<file path="config.mk">
export PLATFORM = asap7
export DESIGN_NAME = digit_pulse_gen_flat
export DESIGN_NICKNAME = d
export VERILOG_FILES = /design/src/rtl/digit_pulse_gen_if.sv /design/src/rtl/digit_pulse_gen.sv /design/src/flat_wrapper.sv
export SDC_FILE = /design/constraint.sdc
export NUM_CORES = 1
export LEC_CHECK = 0
export BUFFER_PORTS_ARGS = -buffer_cell BUFx4_ASAP7_75t_R
export CAP_MARGIN = 20
export CORE_ASPECT_RATIO = 0.9
export CORE_MARGIN = 1.5
export CORE_UTILIZATION = 56
export CORNER = BC
export CTS_BUF_LIST = BUFx16f_ASAP7_75t_R
export DETAILED_ROUTE_END_ITERATION = 8
export GPL_ROUTABILITY_DRIVEN = 0
export PLACE_DENSITY = 0.86
export SYNTH_ARGS = -nofsm -noshare
export SYNTH_HDL_FRONTEND = slang
export SYNTH_SLANG_ARGS = --single-unit
export TNS_END_PERCENT = 30
</file>
<file path="constraint.sdc">
# times in ps, capacitances in fF
create_clock -name clk -period 460 [get_ports clk]
set_clock_uncertainty 10 [all_clocks]
set_input_delay 69 -clock clk [delete_from_list [all_inputs] [get_ports clk]]
set_output_delay 69 -clock clk [all_outputs]
set_load 0.5 [all_outputs]
</file>
<file path="src/rtl/digit_pulse_gen_if.sv">
// rtl/digit_pulse_gen_if.sv - run/step control and digit-timing outputs of the digit pulse generator
interface digit_pulse_gen_if #(
    parameter int DIGITS = 36,
    parameter int MINORS = 16
);
    localparam int DW = $clog2(DIGITS);
    localparam int MW = $clog2(MINORS);

    logic          run;
    logic          step;
    logic          d0;
    logic          d1;
    logic          d18;
    logic          d35;
    logic [DW-1:0] digit;
    logic [MW-1:0] minor;
    logic          major_start;
    logic          active;

    modport master (
        output run,
        output step,
        input  d0,
        input  d1,
        input  d18,
        input  d35,
        input  digit,
        input  minor,
        input  major_start,
        input  active
    );

    modport slave (
        input  run,
        input  step,
        output d0,
        output d1,
        output d18,
        output d35,
        output digit,
        output minor,
        output major_start,
        output active
    );
endinterface

</file>
<file path="src/rtl/digit_pulse_gen.sv">
// rtl/digit_pulse_gen.sv - digit pulse generator with minor-cycle counter and run/step control
module digit_pulse_gen #(
    parameter int DIGITS = 36,
    parameter int MINORS = 16
) (
    input logic              clk,
    input logic              rst,
    digit_pulse_gen_if.slave bus
);
    localparam int DW = $clog2(DIGITS);
    localparam int MW = $clog2(MINORS);

    localparam logic [DW-1:0] LAST_DIGIT = DW'(DIGITS - 1);
    localparam logic [MW-1:0] LAST_MINOR = MW'(MINORS - 1);

    localparam logic [1:0] ST_STOPPED  = 2'd0;
    localparam logic [1:0] ST_RUNNING  = 2'd1;
    localparam logic [1:0] ST_STEPPING = 2'd2;

    logic [1:0]    state_q, state_d;
    logic [DW-1:0] digit_q, digit_d;
    logic [MW-1:0] minor_q, minor_d;

    logic active;
    logic last_digit;

    assign active     = (state_q == ST_RUNNING) || (state_q == ST_STEPPING);
    assign last_digit = (digit_q == LAST_DIGIT);

    always_comb begin
        state_d = state_q;
        digit_d = digit_q;
        minor_d = minor_q;

        if (active) begin
            if (last_digit) begin
                digit_d = '0;
                minor_d = (minor_q == LAST_MINOR) ? '0 : minor_q + MW'(1);
            end else begin
                digit_d = digit_q + DW'(1);
            end
        end

        case (state_q)
            ST_STOPPED: begin
                if (bus.run) begin
                    state_d = ST_RUNNING;
                end else if (bus.step) begin
                    state_d = ST_STEPPING;
                end
            end
            ST_RUNNING: begin
                if (last_digit && !bus.run) begin
                    state_d = ST_STOPPED;
                end
            end
            ST_STEPPING: begin
                // Further step requests are dropped; only run can extend a step.
                if (last_digit) begin
                    state_d = bus.run ? ST_RUNNING : ST_STOPPED;
                end
            end
            default: begin
                state_d = ST_STOPPED;
            end
        endcase
    end

    always_ff @(posedge clk or posedge rst) begin
        if (rst) begin
            state_q <= ST_STOPPED;
            digit_q <= '0;
            minor_q <= '0;
        end else begin
            state_q <= state_d;
            digit_q <= digit_d;
            minor_q <= minor_d;
        end
    end

    // Every output decodes registered state only, so run/step never reach them combinationally.
    assign bus.d0          = active && (digit_q == DW'(0));
    assign bus.d1          = active && (digit_q == DW'(1));
    assign bus.d18         = active && (digit_q == DW'(18));
    assign bus.d35         = active && (digit_q == DW'(35));
    assign bus.major_start = active && (digit_q == '0) && (minor_q == '0);
    assign bus.active      = active;
    assign bus.digit       = digit_q;
    assign bus.minor       = minor_q;
endmodule

</file>
<file path="src/flat_wrapper.sv">
// flat-port wrapper written by rule: the top's interface ports become plain ports
module digit_pulse_gen_flat 
#(
    parameter int DIGITS = 36,
    parameter int MINORS = 16
)
  (clk, rst, bus_run, bus_step, bus_d0, bus_d1, bus_d18, bus_d35, bus_digit, bus_minor, bus_major_start, bus_active);
  digit_pulse_gen_if #(.DIGITS(DIGITS), .MINORS(MINORS)) bus_i ();
  input logic clk;
  input logic rst;
  input wire logic [$bits(bus_i.run)-1:0] bus_run;
  input wire logic [$bits(bus_i.step)-1:0] bus_step;
  output wire logic [$bits(bus_i.d0)-1:0] bus_d0;
  output wire logic [$bits(bus_i.d1)-1:0] bus_d1;
  output wire logic [$bits(bus_i.d18)-1:0] bus_d18;
  output wire logic [$bits(bus_i.d35)-1:0] bus_d35;
  output wire logic [$bits(bus_i.digit)-1:0] bus_digit;
  output wire logic [$bits(bus_i.minor)-1:0] bus_minor;
  output wire logic [$bits(bus_i.major_start)-1:0] bus_major_start;
  output wire logic [$bits(bus_i.active)-1:0] bus_active;
  assign bus_i.run = bus_run;
  assign bus_i.step = bus_step;
  assign bus_d0 = bus_i.d0;
  assign bus_d1 = bus_i.d1;
  assign bus_d18 = bus_i.d18;
  assign bus_d35 = bus_i.d35;
  assign bus_digit = bus_i.digit;
  assign bus_minor = bus_i.minor;
  assign bus_major_start = bus_i.major_start;
  assign bus_active = bus_i.active;
  digit_pulse_gen #(.DIGITS(DIGITS), .MINORS(MINORS)) u_core (.clk(clk), .rst(rst), .bus(bus_i));
endmodule
</file>
; ---- Yosys cells after proc, flatten, opt, wreduce, memory -nomap -nowiden
; Index checks and enable logic that the tools add are counted.
[totals]
ff_bits = 12
input_bits = 4
out_inout_bits = 16
word_cells = 35
[classes]
addsub = 2
n_eq_ne = 9
mux = 8
n_reduce_logical = 13
[ops]
columns = operator, n
row1 = $mux W2, 4
row2 = $add A6 B1 Y6 const B, 1
row3 = $eq A6 B1 Y1 const B, 1
row4 = $eq A6 B5 Y1 const B, 1
row5 = $eq A6 B6 Y1 const B, 1
row6 = $logic_and A1 B1 Y1, 6
row7 = $logic_not A6 Y1, 1
row8 = $mux W6, 1
row9 = $pmux W2 S3, 1
row10 = $add A4 B1 Y4 const B, 1
row11 = $eq A4 B4 Y1 const B, 1
row12 = $logic_not A4 Y1, 1
row13 = $mux W4, 1
row14 = $ne A3 B3 Y1 const B, 1
row15 = $reduce_and A3 Y1, 1
row16 = $eq A2 B1 Y1 const B, 1
row17 = $eq A2 B2 Y1 const B, 1
row18 = $logic_not A2 Y1, 1
row19 = $ne A2 B1 Y1 const B, 1
row20 = $ne A2 B2 Y1 const B, 1
row21 = $reduce_and A2 Y1, 1
row22 = $logic_not A1 Y1, 1
row23 = $logic_or A1 B1 Y1, 1
row24 = $mux W1, 1

; ---- Depth between registers and ports, before layout
; Gate-level depths: netlist of the first run.
[logic_depth]
word_depth = 4
ltp_mapped = 5
mapped_depth_nobuf = 4

; ---- Least setup slack after synthesis of the first run
; Ideal clock, no wire load.
[synth_timing]
path_kind = flip-flop to output port
startpoint = register u_core.digit_q[2] (netlist: u_core.bus.digit[2])
endpoint = output port bus_major_start
arrival_ps = 146.4
required_time_ps = 381.0
slack_ps = 234.6
path_stages_with_launch = 5
n_path_buf = 0
cell_sequence = DFFASRHQNx1 AND3x1 AND3x1 AND3x2 AND5x2
[synth_between]
elab_chain_cells = 3
[synth_lines]
columns = item, line_no
row1 = from (decl), digit_pulse_gen.sv:21  ; logic [DW-1:0] digit_q, digit_d;
row2 = from (signal assigned), digit_pulse_gen.sv:76  ; digit_q <= digit_d;
row3 = $logic_not A6 Y1, -
row4 = $logic_and A1 B1 Y1, -
row5 = net bus_d0, flat_wrapper.sv:13  ; output wire logic [$bits(bus_i.d0)-1:0] bus_d0;
row6 = $logic_and A1 B1 Y1, digit_pulse_gen.sv:86  ; assign bus.major_start = active && (digit_q == '0) && (minor_q == '0);
row7 = to (decl), flat_wrapper.sv:19  ; output wire logic [$bits(bus_i.major_start)-1:0] bus_major_start;
; The timed path passes the listed nets, and every way through them passes these cells.

; ---- Worst setup path in the final report of the first run
[layout_timing]
startpoint = register u_core.state_q[0]
endpoint = output port bus_major_start
[layout_between]
elab_chain_cells = 4
word_cells_on_any_way = 5
classes_between = 2 x eq/ne / 3 x reduce/logical
[layout_lines]
columns = item, line_no
row1 = from (decl), digit_pulse_gen.sv:20  ; logic [1:0] state_q, state_d;
row2 = from (signal assigned), digit_pulse_gen.sv:75  ; state_q <= state_d;
row3 = $eq A2 B1 Y1 / $eq A2 B2 Y1 (equally long branches), digit_pulse_gen.sv:27  ; assign active = (state_q == ST_RUNNING) || (state_q == ST_STEPPING);
row4 = $logic_or A1 B1 Y1 (*), digit_pulse_gen.sv:27
row5 = $logic_and A1 B1 Y1 (*) (2 in a row), digit_pulse_gen.sv:86
; Mark *: on every way between the ends. The rest lies on a longest branch, timed or not.

==> impl_metrics.json, run 1 <==
{
  "antenna_left": 0,
  "max-cap-violations": 0,
  "grt_max_degree": 14,
  "yosysMostFrequentCell": "DFFASRHQNx1",
  "htreeDepth": 1,
  "ios": 20,
  "switchingPower_uw": 84.4,
  "grt_pass1_vias": 682,
  "root_buffer": "BUFx16f",
  "fmax_ghz": 3.59,
  "viasPerCell": 5.75,
  "synth_ff_type": "DFFASRHQNx1",
  "relSlewSlack_pct": 77.0,
  "yosysSeqAreaShare_pct": 45.2,
  "num_rows": 14,
  "start_util_pct": 60.1,
  "core_area_sq_um": 16.7,
  "drive_above_1_share_pct": 42.3,
  "slew_viol_final": 0,
  "synth_common_cells": "12 x DFFASRHQNx1, 11 x INVx1, 7 x AND3x1, 6 x XNOR2x2",
  "synthArstFlopShare_pct": 100,
  "rsz0062_at_grt": "no",
  "grtUsageTotal_pct": 5.62,
  "cp.buffers_inverters": 1,
  "n_antenna_cell": 0,
  "post-route-period-util_pct": 60.5,
  "synth.distinct_cells": 25,
  "port_buffers": 19,
  "max_stage_delay_ps": 51,
  "multi_input_area_sq_um": 4.84,
  "power.internal_uw": 178,
  "postCtsSetupRepairBufs": 0,
  "hpwl_microns": 150,
  "period_minus_slack_ps": 278,
  "die_x_microns": 7.47,
  "path_clk_slew_ps": 7,
  "start_kind": "flop",
  "hold_viol": 0,
  "syn_area_sq_um": 10.1,
  "p_leak_uw": 0.00798,
  "final-setup-viol-count": 0,
  "clk_latency_ps": 27,
  "die-area_sq_um": 52.4,
  "clock_path_buffers": 2,
  "synth.largest_area_cell": "DFFASRHQNx1",
  "syn2layout_area_growth_pct": 41.5,
  "drc": 0,
  "synth.area.top_cells": "DFFASRHQNx1 45%, XNOR2x2 9.6%, AND3x1 6.1%",
  "crit_path_end_kind": "output port",
  "tightest_slew_ps": 73.7,
  "cts_made_buffers": 3,
  "grt_pass1_wl_microns": 357,
  "syn_avg_cell_area_sq_um": 0.157,
  "drt_iter0_drc": 12,
  "hold_buffers": 0,
  "ys_ff_latch": 12,
  "num_vias": 719,
  "cp_max_fo": 13,
  "nets": 102,
  "p_comb_share_pct": 40.3,
  "first_pass_iters": 2,
  "fin_setup_tns_ps": 0,
  "crit_chain": "XOR2x2, AND3x2, AND5x2, BUFx4",
  "seq_power_share_pct": 29.6,
  "die_y_microns": 7.02,
  "syn_inst": 64,
  "vdd_drop_max_mv": 6.22,
  "path_class": "reg -> out",
  "crit_required_ps": 381,
  "whs_ps": 34.0,
  "swShare_pct": 32.1,
  "clkSinkCount": 12,
  "ys_warn_count": 1,
  "arrival_ps": 199,
  "grt-ovfl-total": 0,
  "p_clk_share_pct": 30.1,
  "regArea_sq_um": 4.55,
  "synth_top_area_share_pct": 45.2,
  "wl_microns": 224,
  "status": "finished clean",
  "crit_family": "simple AND/OR/NAND/NOR gates",
  "hold_path_class": "reg -> reg",
  "routedWlPerCell_microns": 1.79,
  "fillers": 70,
  "cts.repair.resized": 0,
  "cts_tree": "built",
  "power_density_nw_per_um2": 18500,
  "slowest_stage": "DFFASRHQNx1"
}
==> worst register-to-register path, stage delays in order, from the launching register on <==
cell,delay (ps)
DFFASRHQNx1,56
NOR2x2,16
AND5x2,41
AND5x1,36
XNOR2x1,17
==> cell type report <==
class,count,share of cell area (%)
clock buffer,3,6.76
clock inverter,1,0.410
inverter,12,3.79
multi-input combinational,38,34.0
sequential,12,32.0
tap,28,5.74
tie,12,3.69
timing repair buffer,19,13.6
==> cells by family (layout without fill, tap and decap cells) <==
kind of cell | Yosys count | count (layout) | synth area share [%]
xor+xnor | 8 | 8 | 12.9
simple gates | 24 | 24 | 28.4
buf+inv | 13 | 35 | 6.23
flops | 12 | 12 | 45.2
other cells | 1 | 12 | 0.435
compound gates | 6 | 6 | 6.81
==> final timing paths <==
path | startpoint | endpoint | slack, ps | cells after the start
worst max-delay path | u_core.state_q[0] | bus_major_start | 182 | 4
worst min-delay path | u_core.bus.minor[3] | u_core.bus.minor[3] | 34 | 1
worst max register to register | u_core.bus.digit[0] | u_core.bus.minor[3] | 268 | 4
worst min register to register | u_core.bus.minor[3] | u_core.bus.minor[3] | 34 | 1
max in group asynchronous | rst | u_core.bus.digit[3] | 374 | 2
min in group asynchronous | rst | u_core.bus.digit[4] | 52 | 2
==> power groups by stage <==
stage	combinational [uW]	clock, uW	sequential (uW)
after CTS	107	79.3	78.0
after detailed placement	105	0	77.8
final	106	79.1	77.8
after global placement	103	0	77.3
after global routing	110	81.6	79.2
after floorplan	70.6	0	75.4
==> metrics by stage <==
stage          util [%]  instances  setup slack (ps)  power (uW)  area (sq um)
4_1_cts            85.0        125               181         264          14.2
6_report           85.0        125               182         263          14.2
3_5_place_dp       78.9        121               213         182          13.2
3_3_place_gp       78.9        121               214         181          13.2
2_1_floorplan         -         75               235         146          10.5
5_1_grt            85.0        125               178         271          14.2
==> routing by layer <==
| layer | global-route usage [%] | wire [microns] |
|---|---|---|
| M7 | 0 | 0 |
| M6 | 0 | 0 |
| M5 | 3.61 | 12 |
| M4 | 1.54 | 17 |
| M3 | 11.5 | 112 |
| M2 | 10.9 | 82 |
==> layout by cell type (no fill, tap or decap), drive strengths merged <==
cell | synthesis | final
AND2 | 3 | 3
BUF | 1 | 22
XOR2 | 1 | 1
OA21 | 1 | 1
OR3 | 1 | 1
AO21 | 2 | 2
AND4 | 2 | 2
DFFASRHQN | 12 | 12
AND5 | 4 | 4
INV | 12 | 13
XNOR2 | 7 | 7
AND3 | 8 | 8
NAND2 | 2 | 2
TIEHI | 1 | 12
OAI21 | 2 | 2
NOR2 | 3 | 3
NAND3 | 1 | 1
AOI211 | 1 | 1
==> sequential cells by signal (all words and copies together), names as in the netlist <==
signal            cells
u_core.state_q        2
u_core.bus.digit      6
u_core.bus.minor      4
Note: power is estimated with default switching activity, not from simulation.
==> run 2, diff against run 1 <==
- ABC_AREA: default -> 1
- CORE_UTILIZATION: 56 -> 49
- PLACE_DENSITY: 0.86 -> 0.79
- clock period: 460 -> 230 ps (I/O delays scaled with it)
==> impl_metrics.json, run 2 <==
{
  "fin_setup_tns_ps": 0,
  "arrival_ps": 179,
  "p_clk_share_pct": 26.1,
  "crit_required_ps": 186,
  "grt_pass1_vias": 821,
  "p_comb_share_pct": 50.5,
  "syn_area_sq_um": 12.1,
  "rsz0062_at_grt": "no",
  "critical_path_depth": 6,
  "final_cell_mix": "19 x BUFx4, 14 x INVx1, 12 x DFFASRHQNx1, 12 x TIEHIx1, 11 x NOR2x1",
  "vdd_drop_max_mv": 12.4,
  "crit_path_end_kind": "output port",
  "ys_warn_count": 1,
  "crit_family": "flip-flops",
  "swShare_pct": 38.9,
  "routedWlPerCell_microns": 1.44,
  "synth.distinct_cells": 25,
  "synth_ff_type": "DFFASRHQNx1",
  "drc": 0,
  "yosysSeqAreaShare_pct": 37.7,
  "port_buffers": 19,
  "root_buffer": "BUFx16f",
  "synthArstFlopShare_pct": 100,
  "relSlewSlack_pct": 76.3,
  "grt-ovfl-total": 0,
  "synth.largest_area_cell": "DFFASRHQNx1",
  "hold_path_class": "in -> async",
  "hold_viol": 0,
  "tightest_slew_ps": 75.8,
  "die-area_sq_um": 63.4,
  "reg2reg_depth": 5,
  "ios": 20,
  "fillers": 99,
  "cp.buffers_inverters": 2,
  "ys_ff_latch": 12,
  "use_m4_pct": 2.39,
  "post-route-period-util_pct": 97.0,
  "drt_iter0_drc": 13,
  "final-setup-viol-count": 0,
  "wl_microns": 222,
  "grt_use_m3_pct": 9.12,
  "fin_util_pct": 73.5,
  "crit_chain": "XNOR2x2, INVx6, NAND2x2, NOR2x2, AND2x4, BUFx4",
  "cp_max_fo": 5,
  "r2r_setup_slack_ps": 48,
  "seq_power_share_pct": 23.4,
  "synth_top_area_share_pct": 37.7,
  "viasPerCell": 5.11,
  "n_antenna_cell": 0,
  "path_clk_slew_ps": 7,
  "antenna_left": 0,
  "clock_path_buffers": 2,
  "synth.area.top_cells": "DFFASRHQNx1 38%, NOR2x1 8.0%, XOR2x2 8.0%",
  "multi_input_area_sq_um": 6.39,
  "nets": 127,
  "max-cap-violations": 0,
  "fmax_ghz": 4.48,
  "grt_max_degree": 13,
  "mostFrequentLayoutCell": "BUFx4",
  "cts_tree": "built",
  "crit_end": "bus_major_start",
  "num_vias": 787,
  "regToRegStartpoint": "u_core.bus.digit[0]",
  "p_leak_uw": 0.00945,
  "power_density_nw_per_um2": 36900,
  "grtUsageTotal_pct": 4.70,
  "drive_above_1_share_pct": 37.7,
  "start_util_pct": 53.8,
  "timing.rr.end": "u_core.bus.minor[0]",
  "max_stage_delay_ps": 52,
  "syn_inst": 87,
  "first_pass_iters": 3,
  "power.internal_uw": 371,
  "cts_made_buffers": 3,
  "htreeDepth": 1,
  "grt_pass1_wl_microns": 377,
  "start_kind": "flop",
  "switchingPower_uw": 236,
  "period_minus_slack_ps": 223,
  "syn_avg_cell_area_sq_um": 0.139,
  "largest_register_ffs": 6,
  "synth_common_cells": "14 x INVx1, 12 x DFFASRHQNx1, 11 x NOR2x1, 8 x NAND2x1, 6 x XOR2x2",
  "die_x_microns": 8.23,
  "clk_latency_ps": 27,
  "gr-usage-m2_pct": 9.93,
  "path_class": "reg -> out",
  "top_usage_layer": "M2",
  "slew_viol_final": 0,
  "syn2layout_area_growth_pct": 36.5,
  "status": "finished clean",
  "slowest_stage": "DFFASRHQNx1",
  "die_y_microns": 7.71,
  "hpwl_microns": 185,
  "num_rows": 16,
  "core_area_sq_um": 22.4,
  "critPathLaunch": "u_core.state_q[0]",
  "yosysMostFrequentCell": "INVx1",
  "clkSinkCount": 12,
  "regArea_sq_um": 4.55
}
-- run 2: layout make-up --
class | instances | area share (%)
inverter | 18 | 5.67
multi-input combinational | 55 | 38.8
tap | 32 | 5.67
tie | 12 | 3.19
clock inverter | 1 | 0.354
clock buffer | 3 | 5.85
sequential | 12 | 27.6
timing repair buffer | 21 | 12.8
-- run 2: worst min-delay path by stage --
stage	from	to	cells after the start
3_3_place_gp	u_core.bus.minor[2]	u_core.bus.minor[2]	1
3_5_place_dp	u_core.bus.minor[2]	u_core.bus.minor[2]	1
2_1_floorplan	rst	u_core.bus.digit[0]	1
6_report	rst	u_core.bus.digit[3]	2
4_1_cts	rst	u_core.state_q[1]	2
5_1_grt	rst	u_core.bus.minor[0]	2
-- run 2: metal layers --
metal / part of all wire, % / routed length [microns]
M5: 3.2 / 7
M6: 0 / 0
M4: 11 / 24
M3: 46 / 103
M7: 0 / 0
M2: 39 / 86
-- run 2: what timing repair did --
action	4_1_cts	5_1_grt
gates resized for setup	0	0
hold buffers	0	0
setup buffers	2	0
endpoints found under the setup margin	1	0
-- run 2: metrics by stage --
step	std cells	setup WS (ps)	power (uW)	hold slack [ps]	cell area, sq um
after floorplan	98	51.0	371	25.6	12.5
after global placement	148	28.8	427	33.4	15.3
after detailed placement	148	26.9	431	34.4	15.3
after CTS	154	6.68	610	19.1	16.5
after global routing	154	2.67	626	20.2	16.5
final	154	6.99	607	18.7	16.5
-- run 2: worst reg2reg max path: stages (launching register included) --
cell         delay, ps
DFFASRHQNx1         63
NOR2x1              24
NAND2x1             13
NOR2x1              16
NAND2x2             15
XOR2x2              27
-- run 2: power groups by stage --
stage / Combinational [uW] / Sequential [uW] / Clock [uW]
floorplan: 241 / 130 / 0
global placement: 285 / 142 / 0
detailed placement: 289 / 142 / 0
CTS: 308 / 142 / 160
global route: 319 / 144 / 162
finish: 306 / 142 / 159
-- run 2: kinds of logic after synthesis --
kind of cell,after synthesis,synth area share [%]
compound gates,8,7.26
xor+xnor,9,12.2
buf+inv,19,8.95
flops,12,37.7
other cells,1,0.363
simple gates,38,33.5
==> run 3, diff against run 2 <==
--- a/config.mk
+++ b/config.mk
@@ -9,12 +9,14 @@
 export BUFFER_PORTS_ARGS = -buffer_cell BUFx4_ASAP7_75t_R
 export CAP_MARGIN = 20
+export CELL_PAD_IN_SITES_DETAIL_PLACEMENT = 0
+export CELL_PAD_IN_SITES_GLOBAL_PLACEMENT = 1
 export CORE_ASPECT_RATIO = 0.9
 export CORE_MARGIN = 1.5
-export CORE_UTILIZATION = 49
+export CORE_UTILIZATION = 38
 export CORNER = BC
 export CTS_BUF_LIST = BUFx16f_ASAP7_75t_R
 export DETAILED_ROUTE_END_ITERATION = 8
 export GPL_ROUTABILITY_DRIVEN = 0
-export PLACE_DENSITY = 0.79
+export PLACE_DENSITY = 0.77
 export SYNTH_ARGS = -nofsm -noshare
 export SYNTH_HDL_FRONTEND = slang
==> constraint.sdc (replaced) <==
# times in ps, capacitances in fF
create_clock -name clk -period 230 [get_ports clk]
set_clock_uncertainty 10 [all_clocks]
set_input_delay 57.5 -clock clk [delete_from_list [all_inputs] [get_ports clk]]
set_output_delay 57.5 -clock clk [all_outputs]
set_load 0.5 [all_outputs]
==> impl_metrics.json, run 3 (synthesis results as in run 2) <==
{
  "status": "finished, violations left",
  "violations": "negative setup slack",
  "final-setup-viol-count": 1,
  "path_clk_slew_ps": 7,
  "mostFrequentLayoutCell": "BUFx4",
  "cp_max_fo": 5,
  "core_area_sq_um": 30.2,
  "num_rows": 19,
  "reg2reg_depth": 7,
  "period_minus_slack_ps": 230,
  "tightest_slew_ps": 73.9,
  "path_class": "reg -> out",
  "die-area_sq_um": 74.6,
  "rsz0062_at_grt": "yes",
  "power_density_nw_per_um2": 37700,
  "r2r_setup_slack_ps": 44,
  "grt_max_degree": 13,
  "post-route-period-util_pct": 100,
  "fmax_ghz": 4.34,
  "arrival_ps": 163,
  "final_cell_mix": "18 x BUFx4, 14 x INVx1, 13 x BUFx3",
  "wl_m3_microns": 103,
  "ios": 20,
  "slowest_stage": "DFFASRHQNx1",
  "min_path_cells": 1,
  "viasPerCell": 4.90,
  "critical_path_depth": 6,
  "fin_setup_tns_ps": -0.361,
  "die_x_microns": 8.94,
  "clkSinkCount": 12,
  "max_stage_delay_ps": 43,
  "regToRegStartpoint": "u_core.bus.digit[0]",
  "root_buffer": "BUFx16f",
  "fin_util_pct": 59.1,
  "hold_buffers": 0,
  "drt_iter0_drc": 20,
  "n_antenna_cell": 0,
  "clk_latency_ps": 27,
  "port_buffers": 19,
  "crit_chain": "XNOR2x2, INVx6, NAND2x2, NOR2x2, AND2x4, BUFx6f",
  "relSlewSlack_pct": 76.9,
  "first_pass_iters": 2,
  "wl_microns": 224,
  "critPathLaunch": "u_core.state_q[1]",
  "die_y_microns": 8.34,
  "timing.rr.end": "u_core.bus.minor[1]",
  "crit_end": "bus_major_start",
  "largest_register_ffs": 6,
  "htreeDepth": 1,
  "dp_cells": 160,
  "power.total_uw": 673,
  "drive_above_1_share_pct": 44.0,
  "wl_m2_microns": 95,
  "grt_pass1_wl_microns": 387,
  "grt_use_m3_pct": 8.18,
  "cp.buffers_inverters": 2,
  "clock_path_buffers": 2,
  "max-cap-violations": 0,
  "start_kind": "flop",
  "nets": 139,
  "slew_viol_final": 0,
  "routedWlPerCell_microns": 1.30,
  "drc": 0,
  "gr-usage-m2_pct": 8.75,
  "timing.final.ws_setup_ps": -0.361,
  "num_vias": 842,
  "hold_path_class": "reg -> reg",
  "place_ws_ps": 15.4,
  "crit_family": "flip-flops",
  "grt_pass1_vias": 859,
  "fillers": 165,
  "route.m4.wl_microns": 18,
  "cts_made_buffers": 3,
  "stdcell_count": 172,
  "crit_required_ps": 163,
  "crit_path_end_kind": "output port",
  "grt-ovfl-total": 0,
  "hold_viol": 0,
  "hpwl_microns": 186,
  "start_util_pct": 39.9,
  "syn2layout_area_growth_pct": 48.0,
  "grtUsageTotal_pct": 4.08,
  "top_usage_layer": "M2",
  "p_leak_uw": 0.0107,
  "vdd_drop_max_mv": 16.5,
  "use_m4_pct": 1.67,
  "antenna_left": 0,
  "cts_tree": "built"
}
## run 3: metal layers
metal / vias to the layer above / share of wire (%)
M3: 41 / 46
M4: 11 / 8.0
M1: 342 / -
M5: 0 / 3.1
M2: 448 / 42
M7: - / 0
M6: 0 / 0
## run 3: where the power goes
group          internal, uW  leakage, uW  switching, uW
registers               101      0.00133           22.6
logic                   203      0.00837            188
clock network           120      0.00101           38.5
total                   424       0.0107            249
## run 3: how the worst min path moves through the flow
stage / from / end / slack (ps)
finish: u_core.bus.minor[2] / u_core.bus.minor[2] / 35
CTS: u_core.bus.minor[2] / u_core.bus.minor[2] / 35
floorplan: u_core.bus.minor[2] / u_core.bus.minor[2] / 32
global route: u_core.bus.minor[2] / u_core.bus.minor[2] / 37
global placement: u_core.state_q[1] / u_core.state_q[1] / 34
detailed placement: u_core.state_q[1] / u_core.state_q[1] / 35
## run 3: metrics by stage
stage / hold WS (ps) / instance area [sq um]
finish: 34.7 / 17.8
CTS: 35.4 / 17.8
floorplan: 32.3 / 12.5
global placement: 34.0 / 16.0
detailed placement: 34.6 / 16.0
global route: 36.5 / 17.8
## run 3: timing repair
action | CTS | global route
setup buffers | 7 | 1
pin swaps | 3 | 2
setup endpoints to repair | 5 | 2
resized for setup | 4 | 0
## run 3: area by class of cell
cell class,count,area (sq um),share of cell area [%]
sequential,12,4.55,25.5
multi-input combinational,55,6.44,36.1
timing repair buffer,33,3.27,18.3
clock inverter,1,0.0583,0.327
clock buffer,3,0.962,5.39
tie,12,0.525,2.94
inverter,18,0.933,5.23
tap,38,1.11,6.21
## run 3: worst reg2reg max path, delay by kind of cell, from the launching register on
family	cells	stage delay (ps)
simple gates	5	61
xor+xnor	1	17
buf+inv	1	25
flops	1	59
